File: config.mk
export PLATFORM = asap7
export DESIGN_NAME = pc_sequencer
export DESIGN_NICKNAME = d
export VERILOG_FILES = /design/src/rtl/pc_sequencer.sv
export SDC_FILE = /design/constraint.sdc
export NUM_CORES = 1
export LEC_CHECK = 0
export ABC_CLOCK_PERIOD_IN_PS = 780
export BUFFER_PORTS_ARGS = -buffer_cell BUFx3_ASAP7_75t_R
export CAP_MARGIN = 20
export CELL_PAD_IN_SITES_DETAIL_PLACEMENT = 1
export CELL_PAD_IN_SITES_GLOBAL_PLACEMENT = 1
export CORE_MARGIN = 3
export CORE_UTILIZATION = 44
export CORNER = TC
export DETAILED_ROUTE_END_ITERATION = 8
export GPL_TIMING_DRIVEN = 0
export PLACE_DENSITY = 0.91
export SETUP_SLACK_MARGIN = 20.0
export SLEW_MARGIN = 20
export SYNTH_ARGS = -nofsm -noshare
export SYNTH_HDL_FRONTEND = slang
export SYNTH_SLANG_ARGS = --single-unit
File: constraint.sdc
# times in ps, capacitances in fF
create_clock -name clk -period 780 [get_ports clk]
set_input_delay 156 -clock clk [delete_from_list [all_inputs] [get_ports clk]]
set_output_delay 156 -clock clk [all_outputs]
set_load 3 [all_outputs]
File: src/rtl/pc_sequencer.sv
// Program counter / fetch sequencer with IDLE/RUN/HALT control in front of the branch-target LUT.
// Defining PC_CALL_STACK_EN adds a STACK_DEPTH-entry return-address stack for call_en/ret_en.
module pc_sequencer #(
    parameter int unsigned  D           = 12,
    parameter logic [D-1:0] DONE_ADDR   = {D{1'b1}},
    parameter int unsigned  STACK_DEPTH = 4,
    parameter int unsigned  CNT_W       = 16
) (
    input  logic             clk,
    input  logic             reset,
    input  logic             start,
    input  logic             stall,
    input  logic [5:0]       jmp_idx,
    input  logic             jump_en,
    input  logic             branch_en,
    input  logic             cond,
    input  logic             call_en,
    input  logic             ret_en,
    output logic [5:0]       lut_addr,
    input  logic [D-1:0]     lut_target,
    output logic [D-1:0]     pc,
    output logic             running,
    output logic             done,
    output logic [CNT_W-1:0] retired,
    output logic             stack_err
);

    typedef enum logic [1:0] {S_IDLE, S_RUN, S_HALT} state_t;

    state_t           state_q, state_d;
    logic [D-1:0]     pc_q, pc_d, pc_inc;
    logic [CNT_W-1:0] retired_q, retired_d;
    logic             stack_err_q, stack_err_d;
    logic             running_q, running_d;
    logic             done_q, done_d;
    logic             take, do_inc;
    logic             ret_sel, call_sel, ret_ok, push_ok;
    logic [D-1:0]     ret_pc;

    assign lut_addr  = jmp_idx;
    assign pc_inc    = pc_q + D'(1);
    assign take      = jump_en | call_en | (branch_en & cond);

    assign pc        = pc_q;
    assign running   = running_q;
    assign done      = done_q;
    assign retired   = retired_q;
    assign stack_err = stack_err_q;

`ifdef PC_CALL_STACK_EN
    localparam int unsigned SP_W  = $clog2(STACK_DEPTH + 1);
    localparam int unsigned IDX_W = (STACK_DEPTH > 1) ? $clog2(STACK_DEPTH) : 1;

    logic [D-1:0]     stack_q [STACK_DEPTH];
    logic [SP_W-1:0]  sp_q, sp_d, sp_dec;
    logic [IDX_W-1:0] push_idx, pop_idx;
    logic             stack_full, stack_empty, adv, push, pop;

    assign stack_full  = (sp_q == SP_W'(STACK_DEPTH));
    assign stack_empty = (sp_q == '0);
    assign sp_dec      = sp_q - SP_W'(1);
    assign push_idx    = sp_q[IDX_W-1:0];
    assign pop_idx     = sp_dec[IDX_W-1:0];

    assign ret_sel  = ret_en;
    assign call_sel = call_en;
    assign ret_ok   = !stack_empty;
    assign push_ok  = !stack_full;
    assign ret_pc   = stack_q[pop_idx];

    // A call that halts on DONE_ADDR never pushes; ret outranks call.
    assign adv  = (state_q == S_RUN) && !stall;
    assign pop  = adv && ret_en && !stack_empty;
    assign push = adv && !ret_en && call_en && (lut_target != DONE_ADDR) && !stack_full;

    always_comb begin
        sp_d = sp_q;
        if ((state_q != S_RUN) && start) begin
            sp_d = '0;
        end else if (push) begin
            sp_d = sp_q + SP_W'(1);
        end else if (pop) begin
            sp_d = sp_dec;
        end
    end

    always_ff @(posedge clk) begin
        if (reset) begin
            sp_q <= '0;
        end else begin
            sp_q <= sp_d;
            if (push) begin
                stack_q[push_idx] <= pc_inc;
            end
        end
    end
`else
    logic unused_ret;

    assign unused_ret = ret_en;
    assign ret_sel    = 1'b0;
    assign call_sel   = 1'b0;
    assign ret_ok     = 1'b0;
    assign push_ok    = 1'b1;
    assign ret_pc     = '0;
`endif

    always_comb begin
        state_d     = state_q;
        pc_d        = pc_q;
        retired_d   = retired_q;
        stack_err_d = stack_err_q;
        do_inc      = 1'b0;

        case (state_q)
            S_RUN: begin
                if (!stall) begin
                    if (retired_q != '1) begin
                        retired_d = retired_q + CNT_W'(1);
                    end
                    if (ret_sel) begin
                        if (ret_ok) begin
                            pc_d = ret_pc;
                        end else begin
                            stack_err_d = 1'b1;
                            do_inc      = 1'b1;
                        end
                    end else if (take) begin
                        if (lut_target == DONE_ADDR) begin
                            state_d = S_HALT;
                        end else begin
                            pc_d = lut_target;
                            if (call_sel && !push_ok) begin
                                stack_err_d = 1'b1;
                            end
                        end
                    end else begin
                        do_inc = 1'b1;
                    end
                    // Free-running into the sentinel address halts with pc parked on it.
                    if (do_inc) begin
                        pc_d = pc_inc;
                        if (pc_inc == DONE_ADDR) begin
                            state_d = S_HALT;
                        end
                    end
                end
            end
            S_IDLE, S_HALT: begin
                if (start) begin
                    state_d     = S_RUN;
                    pc_d        = '0;
                    retired_d   = '0;
                    stack_err_d = 1'b0;
                end
            end
            default: begin
                state_d = S_IDLE;
            end
        endcase

        running_d = (state_d == S_RUN);
        done_d    = (state_d == S_HALT);
    end

    always_ff @(posedge clk) begin
        if (reset) begin
            state_q     <= S_IDLE;
            pc_q        <= '0;
            retired_q   <= '0;
            stack_err_q <= 1'b0;
            running_q   <= 1'b0;
            done_q      <= 1'b0;
        end else begin
            state_q     <= state_d;
            pc_q        <= pc_d;
            retired_q   <= retired_d;
            stack_err_q <= stack_err_d;
            running_q   <= running_d;
            done_q      <= done_d;
        end
    end

endmodule

; ---- Word level (Yosys, flattened, before mapping)
; Cells that the tools add are included.
[totals]
latchBits = 0
input_bits = 27
out_inout_bits = 37
ram_bits = 0
mem_bits_ro = 0
wordCells = 47
register_bits = 32
n_memories = 0
[classes]
n_lt_le_gt_ge = 0
n_addsub = 2
eq_ne = 12
n_div = 0
n_bitwise = 3
n_mul = 0
n_reduce_logical = 5
shift = 0
n_mux = 20
[op_table]
columns = op, n
row1 = $mux 12, 5
row2 = $mux 16, 3
row3 = $pmux 16 s2, 1
row4 = $eq 12x12->1 const B, 2
row5 = $pmux 12 s2, 1
row6 = $add 16x1->16 const B, 1
row7 = $ne 16x16->1 const B, 1
row8 = $add 12x1->12 const B, 1
row9 = $mux 2, 6
row10 = $ne 2x2->1 const B, 3
row11 = $ne 3x3->1 const B, 2
row12 = $reduce_and 5->1, 1
row13 = $eq 2x1->1 const B, 2
row14 = $eq 2x2->1 const B, 2
row15 = $pmux 2 s2, 1
row16 = $reduce_and 4->1, 1
row17 = $mux 1, 3
row18 = $logic_not 2->1, 1
row19 = $or 1x1->1, 2
row20 = $reduce_bool 2->1, 1
row21 = $reduce_or 2->1, 1
row22 = $and 1x1->1, 1

; ---- Depth between registers and ports, before layout
; Gate-level depths: netlist (run 1).
[depth]
ltp_word = 9
mapped_depth = 9
depth_no_buf = 6

; ---- Least setup slack after synthesis (run 1)
; Ideal clock, no wire load.
[synth_timing]
path_kind = input-to-reg
startpoint = input port stall
endpoint = register retired_q[8], in the netlist retired[8]
setup_ps = 21.5
setup_slack_ps = 427.9
t_required_ps = 758.5
path_buffers = 1
arrival_time_ps = 330.7
cell_stages = 6
path_cell_list = OR3x1 > AO32x1 > BUFx2 > OR4x1 > AO21x1 > AOI21x1
[synth_between]
elab_chain_cells = 2
[synth_rtl]
columns = item, line_no
row1 = "start, declared", 12  ; input logic stall,
row2 = $ne 2x2->1 (no source line), -
row3 = $reduce_and 4->1 (no source line), -
row4 = "end signal, assigned", 177  ; retired_q <= retired_d;
row5 = "end, declared", 32  ; logic [CNT_W-1:0] retired_q, retired_d;
; Every way passes these cells.
; A chain may end at the register's enable or synchronous reset.

==> results of run 1 <==
[layout make-up]
type / instances / share of cell area
clock inverters: 1 / 0.00187
clock buffers: 7 / 0.0198
well taps: 60 / 0.0449
flip-flops and latches: 30 / 0.225
inverters: 34 / 0.0385
plain buffers: 23 / 0.0483
tie cells: 1 / 0.00112
repair buffers: 55 / 0.124
multi-input cells: 188 / 0.497
[cells in the mapped netlist, drive strengths merged (2+ instances only)]
| cell type | count |
|---|---|
| OR2 | 6 |
| BUF | 23 |
| AO21 | 25 |
| AND5 | 2 |
| NOR2 | 13 |
| AND2 | 11 |
| OA21 | 7 |
| AOI21 | 14 |
| OR4 | 16 |
| AO32 | 9 |
| NAND2 | 22 |
| AND3 | 16 |
| NOR3 | 2 |
| OA211 | 3 |
| INV | 34 |
| DFFHQN | 30 |
| OAI21 | 9 |
| XNOR2 | 3 |
| OA31 | 2 |
| OR3 | 15 |
| OR5 | 5 |
| AND4 | 2 |
| OAI22 | 2 |
[worst paths after layout]
kind / to / depth (start not counted) / slack (ps) / from
worst max register to register: retired[4] / 9 / 447 / retired[1]
worst min-delay path: pc[11] / 2 / 76 / pc[11]
worst max-delay path: running / 4 / 409 / state_q[0]
worst min register to register: pc[11] / 2 / 76 / pc[11]
[per-layer routing]
metal	up-vias	track usage	wire length, um
M1	1084	-	-
M2	1498	0.0895	296
M3	145	0.107	445
M4	39	0.0391	127
M5	0	0.0180	46
M6	0	0	0
M7	-	0	0
[cell usage in the layout (no fill, tap or decap), types with 13 or more instances in the layout]
cell type   n
BUFx3      59
INVx1      33
DFFHQNx1   30
AO21x1     25
BUFx2      22
NAND2x1    22
AND3x1     16
OR4x1      15
OR3x1      15
AOI21x1    14
NOR2x1     13
[metrics by stage]
step / worst slack, ps / instances / hold WS [ps] / util / total power [mW]
after CTS: 406 / 399 / 75.9 / 0.571 / 0.113
after global placement: 394 / 391 / 74.7 / 0.559 / 0.0791
after detailed placement: 396 / 391 / 76.7 / 0.559 / 0.0794
after global routing: 396 / 399 / 78.8 / 0.571 / 0.115
after floorplan: 428 / 276 / 71.3 / - / 0.0707
final: 409 / 399 / 75.8 / 0.571 / 0.112
[state kept, by name (all words and copies together), names as in the netlist]
name     count
retired     16
pc          12
state_q      2
[kinds of logic (layout without fill, tap and decap cells)]
logic type,count (synthesis),in the layout,synth area share
buffers and inverters,57,120,0.107
AND/OR/NAND/NOR,110,110,0.329
AO/OA/AOI/OAI,75,75,0.270
flip-flops,30,30,0.277
other,1,1,0.00139
XOR/XNOR,3,3,0.0157
[critical path: stages, from the launching register on]
cell,delay [ps]
DFFHQNx1,53
BUFx2,30
INVx1,21
BUFx3,33
BUFx3,26
[power breakdown]
group          internal (mW)  total, mW  switching, mW
registers             0.0470     0.0484        0.00139
logic                 0.0125     0.0288         0.0163
clock network         0.0177     0.0351         0.0174
==> flow_metrics.tcl, run 1 <==
set metrics [dict create \
    synth-main-ff-cell "DFFHQNx1" \
    setup_viol 0 \
    routedWlPerCell_um 2.29 \
    die_x_um 14.5 \
    cp.required_ps 624 \
    outcome "finished clean" \
    cts_sinks 30 \
    syn_nets 303 \
    p_per_area_nw_per_um2 2880 \
    crit_path_end_kind "output pin" \
    clockRootBuffer "BUFx2" \
    cts_resized 0 \
    synth_warnings 1 \
    rows 30 \
    ant_nets 0 \
    fin_crit_sh 0.476 \
    portBuffers 55 \
    tightest_slew_ps 77.5 \
    hold_violations 0 \
    routed_wl_um 915 \
    area_growth_pct 23.5 \
    htree_num_levels 2 \
    cts_tree "built" \
    clk_pin_slew_ps 29 \
    fillers 552 \
    synth_top_cell_area_share 0.277 \
    yosys.area.top_type "DFFHQNx1" \
    synthTopCellsByArea "DFFHQNx1 (28%), AO21x1 (6.9%), NAND2x1 (6.1%)" \
    rsz0062_at_grt "no" \
    drive_gt1_frac 0.363 \
    grtUsageTotal 0.0520 \
    fin_nets 365 \
    syn-cell-area_um2 31.6 \
    insertion_delay_ps 53 \
    min_path_type "reg2reg" \
    vias_per_cell 6.93 \
    vdd_ir_drop_max_v 0.000641 \
    overflow 0 \
    crit_path_max_fanout 10 \
    fin_crit_ps 371 \
    synthCells 276 \
    fp.dieH_um 14.5 \
    grt_pass1_wl_um 1390 \
    dp_hpwl_um 750 \
    gp_congestion 0.540 \
    grt_max_degree 11 \
    antenna_cells 0 \
    initial_utilization 0.462 \
    maxSlewViolCount 0 \
    cts_buffers 5 \
    place_area_um2 38.1 \
    clock.fmax_mhz 2690 \
    ys_ff_latch 30 \
    io_pins 64 \
    core_area_um2 68.2 \
    start_kind "flop" \
    dr.pass1.iters 3 \
    seqCellArea_um2 8.75 \
    dieArea_um2 209 \
    ys_types 35 \
    worstPathArrival_ps 215 \
    max_slew_margin 0.758 \
    ys_async_sr_fraction 0 \
    post-cts-setup-buffers 0 \
    grt_pass1_vias 2732 \
    drt_iter0_drc 36 \
    fin_skew_ps 6.33 \
    vias 2766 \
    drc 0 \
    multi_input_area_um2 19.4 \
    setup_tns_ps 0 \
    stdcell_area_um2 39.0 \
    ys_seq_area_frac 0.277 \
    path_class "reg2out" \
    clockBufferDepth 2 \
    cts_hold_buf 0 \
    p_leak_nw 37.0 \
    maxCapViolCount 0 \
    syn_area_per_cell_um2 0.114 \
]
(Power assumes the default switching activity.)
==> inputs of run 2 (changes only) <==
--- a/config.mk
+++ b/config.mk
@@ -5,17 +5,17 @@
 export SDC_FILE = /design/constraint.sdc
 export NUM_CORES = 1
 export LEC_CHECK = 0
-export ABC_CLOCK_PERIOD_IN_PS = 780
+export ABC_CLOCK_PERIOD_IN_PS = 329
 export BUFFER_PORTS_ARGS = -buffer_cell BUFx3_ASAP7_75t_R
 export CAP_MARGIN = 20
 export CELL_PAD_IN_SITES_DETAIL_PLACEMENT = 1
 export CELL_PAD_IN_SITES_GLOBAL_PLACEMENT = 1
 export CORE_MARGIN = 3
-export CORE_UTILIZATION = 44
+export CORE_UTILIZATION = 37
 export CORNER = TC
 export DETAILED_ROUTE_END_ITERATION = 8
 export GPL_TIMING_DRIVEN = 0
-export PLACE_DENSITY = 0.91
+export PLACE_DENSITY = 0.82
 export SETUP_SLACK_MARGIN = 20.0
 export SLEW_MARGIN = 20
 export SYNTH_ARGS = -nofsm -noshare
==> constraint.sdc (replaced) <==
# times in ps, capacitances in fF
create_clock -name clk -period 329 [get_ports clk]
set_input_delay 65.8 -clock clk [delete_from_list [all_inputs] [get_ports clk]]
set_output_delay 65.8 -clock clk [all_outputs]
set_load 3 [all_outputs]
==> run 2 against run 1 <==
Against the previous run:
- clock skew shrank 1.4 ps
- worst hold slack worse by 28 ps
- register-to-register slack worse by 420 ps
- first-iteration DRC count down 19%
- combinational power up 150%
- total power increased by 120%
- critical path depth increased by 3
- setup slack got worse by 380 ps
- sequential share of layout area decreased by 0.78 points
- flip-flop and latch count did not move
- routed wire length is 2.4% higher
- critical path type is now reg2reg
- largest cell class unchanged
==> flow_metrics.tcl, run 2 (same netlist as run 1, synthesis figures left out) <==
set metrics [dict create \
    fin_crit_ps 303 \
    fp.dieH_um 15.2 \
    crit_path_end_kind "flop" \
    clockRootBuffer "BUFx2" \
    setup_ws_ps 25.8 \
    clock.fmax_mhz 3300 \
    max_slew_margin 0.757 \
    r2r-start "pc[1]" \
    overflow 0 \
    cts_sinks 30 \
    max_stage_delay_ps 53 \
    dr.pass1.iters 4 \
    setup_viol 0 \
    grt_pass1_wl_um 1410 \
    tightest_slew_ps 77.9 \
    outcome "finished clean" \
    vias_per_cell 6.61 \
    grt_max_degree 11 \
    worstPathArrival_ps 341 \
    routed_wl_um 937 \
    fin_skew_ps 4.97 \
    ff2ff_path_depth 7 \
    routedWlPerCell_um 2.23 \
    rows 33 \
    maxSlewViolCount 0 \
    io_pins 64 \
    dp.cells 397 \
    p_leak_nw 40.0 \
    cp.required_ps 367 \
    area_growth_pct 27.9 \
    grt_pass1_vias 2751 \
    cts_tree "built" \
    grtUsageTotal 0.0480 \
    min_path_type "in2reg" \
    hold_violations 0 \
    antenna_cells 0 \
    portBuffers 55 \
    initial_utilization 0.386 \
    reg2reg_setup_slack_ps 26 \
    cts_buffers 5 \
    p_per_area_nw_per_um2 6040 \
    p_total_mw 0.244 \
    fin_crit_sh 0.922 \
    largest_reg_flops 16 \
    vias 2781 \
    critPathSlowestCell "DFFHQNx1" \
    die_x_um 15.2 \
    r2r-end "state_q[1]" \
    layout.cells.non_filler 421 \
    startpoint "pc[1]" \
    vdd_ir_drop_max_v 0.00139 \
    crit_path_max_fanout 6 \
    path_class "reg2reg" \
    dp_hpwl_um 735 \
    cts_hold_buf 0 \
    maxCapViolCount 0 \
    ant_nets 0 \
    worstPathCellList "BUFx3, OR4x2, OR4x1, XNOR2x1, OR5x1, NAND2x1, AO32x2" \
    htree_num_levels 2 \
    start_kind "flop" \
    clk_pin_slew_ps 29 \
    drive_gt1_frac 0.394 \
    cp-endpoint "state_q[1]" \
    insertion_delay_ps 51 \
    drc 0 \
    fin_nets 383 \
    clockBufferDepth 2 \
    dieArea_um2 232 \
    mostFrequentLayoutCell "BUFx3" \
    gp_congestion 0.539 \
    setup_tns_ps 0 \
    rsz0062_at_grt "yes" \
    place_ws_ps 2.68 \
    drt_iter0_drc 29 \
    core_area_um2 81.8 \
    layout_common_cells "BUFx3 (77), INVx1 (32), DFFHQNx1 (30)" \
]
==> run 2: per-layer routing <==
layer | share of wire | up-vias | track usage | routed length, um
M1 | - | 1118 | - | -
M2 | 0.33 | 1484 | 0.0866 | 310
M3 | 0.46 | 146 | 0.0947 | 435
M4 | 0.16 | 33 | 0.0395 | 150
M5 | 0.043 | 0 | 0.0145 | 40
M6 | 0 | 0 | 0 | 0
M7 | 0 | - | 0 | 0
==> run 2: worst min path at each step <==
stage | cells after the start | from | slack [ps] | end
3_3_place_gp | 2 | retired[10] | 75 | retired[10]
6_report | 4 | lut_target[1] | 48 | pc[1]
4_1_cts | 4 | lut_target[1] | 46 | pc[1]
2_1_floorplan | 2 | pc[6] | 71 | pc[6]
5_1_grt | 4 | lut_target[1] | 46 | pc[1]
3_5_place_dp | 2 | retired[11] | 76 | retired[11]
==> run 2: final cells by class <==
class | count | area (um2)
Tie cell | 1 | 0.0437
Buffer | 23 | 1.90
Inverter | 34 | 1.52
Tap cell | 66 | 1.92
Timing Repair Buffer | 73 | 6.37
Sequential cell | 30 | 8.75
Multi-Input combinational cell | 188 | 19.4
Clock buffer | 6 | 0.481
Fill cell | 604 | 41.4
==> run 2: what timing repair did <==
action	in CTS	in global routing
gates cloned	1	0
setup buffers	12	5
resized for setup	1	1
pin swaps	4	4
setup endpoints to repair	15	11
==> run 2: critical path, delay by kind of cell, from the launching register on <==
kind                      cells  cell delay, ps
AOI/OAI and AO/OA             1              28
and+or+nand+nor               4             159
xor gates and xnor gates      1              27
DFF                           1              53
buffers and inverters         1              22
==> run 2: per-stage QoR <==
step	util	cell area [um2]	hold slack, ps
after floorplan	-	31.6	71.3
after global placement	0.468	38.3	74.6
after detailed placement	0.468	38.3	75.8
after CTS	0.488	39.9	46.3
after global routing	0.493	40.4	46.4
final	0.493	40.4	48.1
==> run 2: where the power goes <==
part	internal [mW]	switching, mW	total (mW)	leakage, nW
clock network	0.0211	0.0368	0.0579	0.477
logic	0.0316	0.0403	0.0719	33.0
registers	0.112	0.00246	0.114	6.60
total	0.164	0.0796	0.244	40.0
==> inputs of run 3 (changes only) <==
--- a/config.mk
+++ b/config.mk
@@ -15,7 +15,7 @@
 export CORNER = TC
 export DETAILED_ROUTE_END_ITERATION = 8
 export GPL_TIMING_DRIVEN = 0
-export PLACE_DENSITY = 0.82
+export PLACE_DENSITY_LB_ADDON = 0.1
 export SETUP_SLACK_MARGIN = 20.0
 export SLEW_MARGIN = 20
 export SYNTH_ARGS = -nofsm -noshare
==> run 3 against run 2 <==
Against the previous run:
- count of clock-buffer cells in the layout is 2 higher
- via count rose by 1.9%
- non-clock buffer count is 1 lower
- worst hold slack lost 3.4 ps
- final cell count increased by 0.24%
- die area unchanged
- final area up 0.36%
- maximum frequency down 1.0%
- sequential power about the same
- critical path depth stayed put
- critical endpoint unchanged
- largest power group unchanged
==> flow_metrics.tcl, run 3 (same netlist as run 1, synthesis figures left out) <==
set metrics [dict create \
    outcome "finished clean" \
    drt_iter0_drc 27 \
    fp.dieH_um 15.2 \
    utilization 0.495 \
    grtUsageTotal 0.0484 \
    rsz0062_at_grt "yes" \
    combPwrFrac 0.279 \
    pwr-share-seq 0.439 \
    fin_crit_sh 0.931 \
    holdWs_ps 44.8 \
    p_leak_nw 40.1 \
    mostFrequentLayoutCell "BUFx3" \
    grt_pass1_vias 2670 \
    rows 33 \
    maxCapViolCount 0 \
    clock.fmax_mhz 3260 \
    max_stage_delay_ps 54 \
    switchingPower_mw 0.0839 \
    crit_path_max_fanout 6 \
    antenna_cells 0 \
    vias 2833 \
    multi_input_area_um2 19.4 \
    overflow 0 \
    worstPathArrival_ps 346 \
    die_x_um 15.2 \
    portBuffers 55 \
    setup_tns_ps 0 \
    largest_reg_flops 16 \
    critPathBufInv 1 \
    clockBufferDepth 2 \
    maxSlewViolCount 0 \
    layout_common_cells "BUFx3 (77), INVx1 (33), DFFHQNx1 (30)" \
    cts_tree "built" \
    min_path_type "in2reg" \
    insertion_delay_ps 52 \
    fin_skew_ps 4.60 \
    io_pins 64 \
    initial_utilization 0.386 \
    dr.pass1.iters 4 \
    vias_per_cell 6.71 \
    cts_sinks 30 \
    fillers 620 \
    grt_pass1_wl_um 1430 \
    drc 0 \
    ant_nets 0 \
    path_class "reg2reg" \
    critPathTopFamily "simple AND/OR/NAND/NOR gates" \
    clk_pin_slew_ps 33 \
    switching_share 0.324 \
    critPathSlowestCell "DFFHQNx1" \
    routedWlPerCell_um 2.26 \
    crit_path_end_kind "flop" \
    fin_nets 382 \
    clkPwrFrac 0.282 \
    routed_wl_um 954 \
    dp_hpwl_um 746 \
    clockRootBuffer "BUFx2" \
    max_slew_margin 0.749 \
    tightest_slew_ps 80.3 \
    holdCritStartpoint "lut_target[1]" \
    htree_num_levels 2 \
    cp.required_ps 368 \
    p_per_area_nw_per_um2 6400 \
    grt_max_degree 11 \
    startpoint "pc[1]" \
    cts_hold_buf 0 \
    seqCellArea_um2 8.75 \
    setup_viol 0 \
    hold_violations 0 \
    gp_congestion 0.551 \
    drive_gt1_frac 0.393 \
    area_growth_pct 28.4 \
    worstPathCellList "BUFx3, OR4x2, OR4x1, XNOR2x1, OR5x1, NAND2x1, AO32x2" \
    r2r-start "pc[1]" \
    fin_crit_ps 306 \
    cts_buffers 5 \
    dieArea_um2 232 \
    start_kind "flop" \
    p_total_mw 0.259 \
    vdd_ir_drop_max_v 0.00155 \
    core_area_um2 81.8 \
    intPower_mw 0.175 \
]
[run 3: changes by cell type in the layout (fill, tap and decap cells not counted), sizes merged]
cell  change
BUF       +1
[run 3: area by class of cell]
class                           count  area share
Inverter                           34      0.0371
Tie cell                            1     0.00108
Multi-Input combinational cell    188       0.478
Sequential cell                    30       0.216
Clock buffer                        8      0.0176
Buffer                             23      0.0468
Tap cell                           66      0.0475
Timing Repair Buffer               72       0.156
[run 3: final timing paths]
path              cells after the start    endpoint  slack (ps)
hold reg to reg                       2      pc[11]          75
setup / recovery                      7  state_q[1]          23
setup reg to reg                      7  state_q[1]          23
hold / removal                        4       pc[1]          45
[run 3: power by group through the flow]
| stage | clock [mW] | combinational (mW) | sequential, mW |
|---|---|---|---|
| after floorplan | 0 | 0.0487 | 0.119 |
| after global placement | 0 | 0.0689 | 0.120 |
| after detailed placement | 0 | 0.0689 | 0.119 |
| after CTS | 0.0735 | 0.0721 | 0.114 |
| after global routing | 0.0775 | 0.0759 | 0.114 |
| final | 0.0730 | 0.0722 | 0.114 |
[run 3: worst register-to-register path: cells and delay by family, from the launching register on]
family	cells	stage delay, ps
xor gates and xnor gates	1	26
AOI/OAI and AO/OA	1	27
and+or+nand+nor	4	165
DFF	1	54
buffers and inverters	1	22
[run 3: stage by stage]
step	area, um2	instances	worst slack (ps)
after CTS	40.1	417	18.6
after detailed placement	38.3	397	-1.29
after global routing	40.5	422	15.2
final	40.5	422	22.7
after floorplan	31.6	276	14.5
after global placement	38.3	397	-0.980
[run 3: routing by layer]
| metal | routed length, um | global-route usage | up-vias |
|---|---|---|---|
| M5 | 51 | 0.0178 | 0 |
| M3 | 441 | 0.0946 | 132 |
| M2 | 345 | 0.0926 | 1545 |
| M4 | 115 | 0.0318 | 38 |
| M7 | 0 | 0 | - |
| M6 | 0 | 0 | 0 |
| M1 | - | - | 1118 |
[run 3: repair_timing]
action                                  CTS  global route
endpoints found under the hold margin     0             0
cloned                                    0             1
endpoints found under the setup margin   15             5
gates resized for setup                   1             1
pin swaps                                 3             5
setup buffers                            12             4
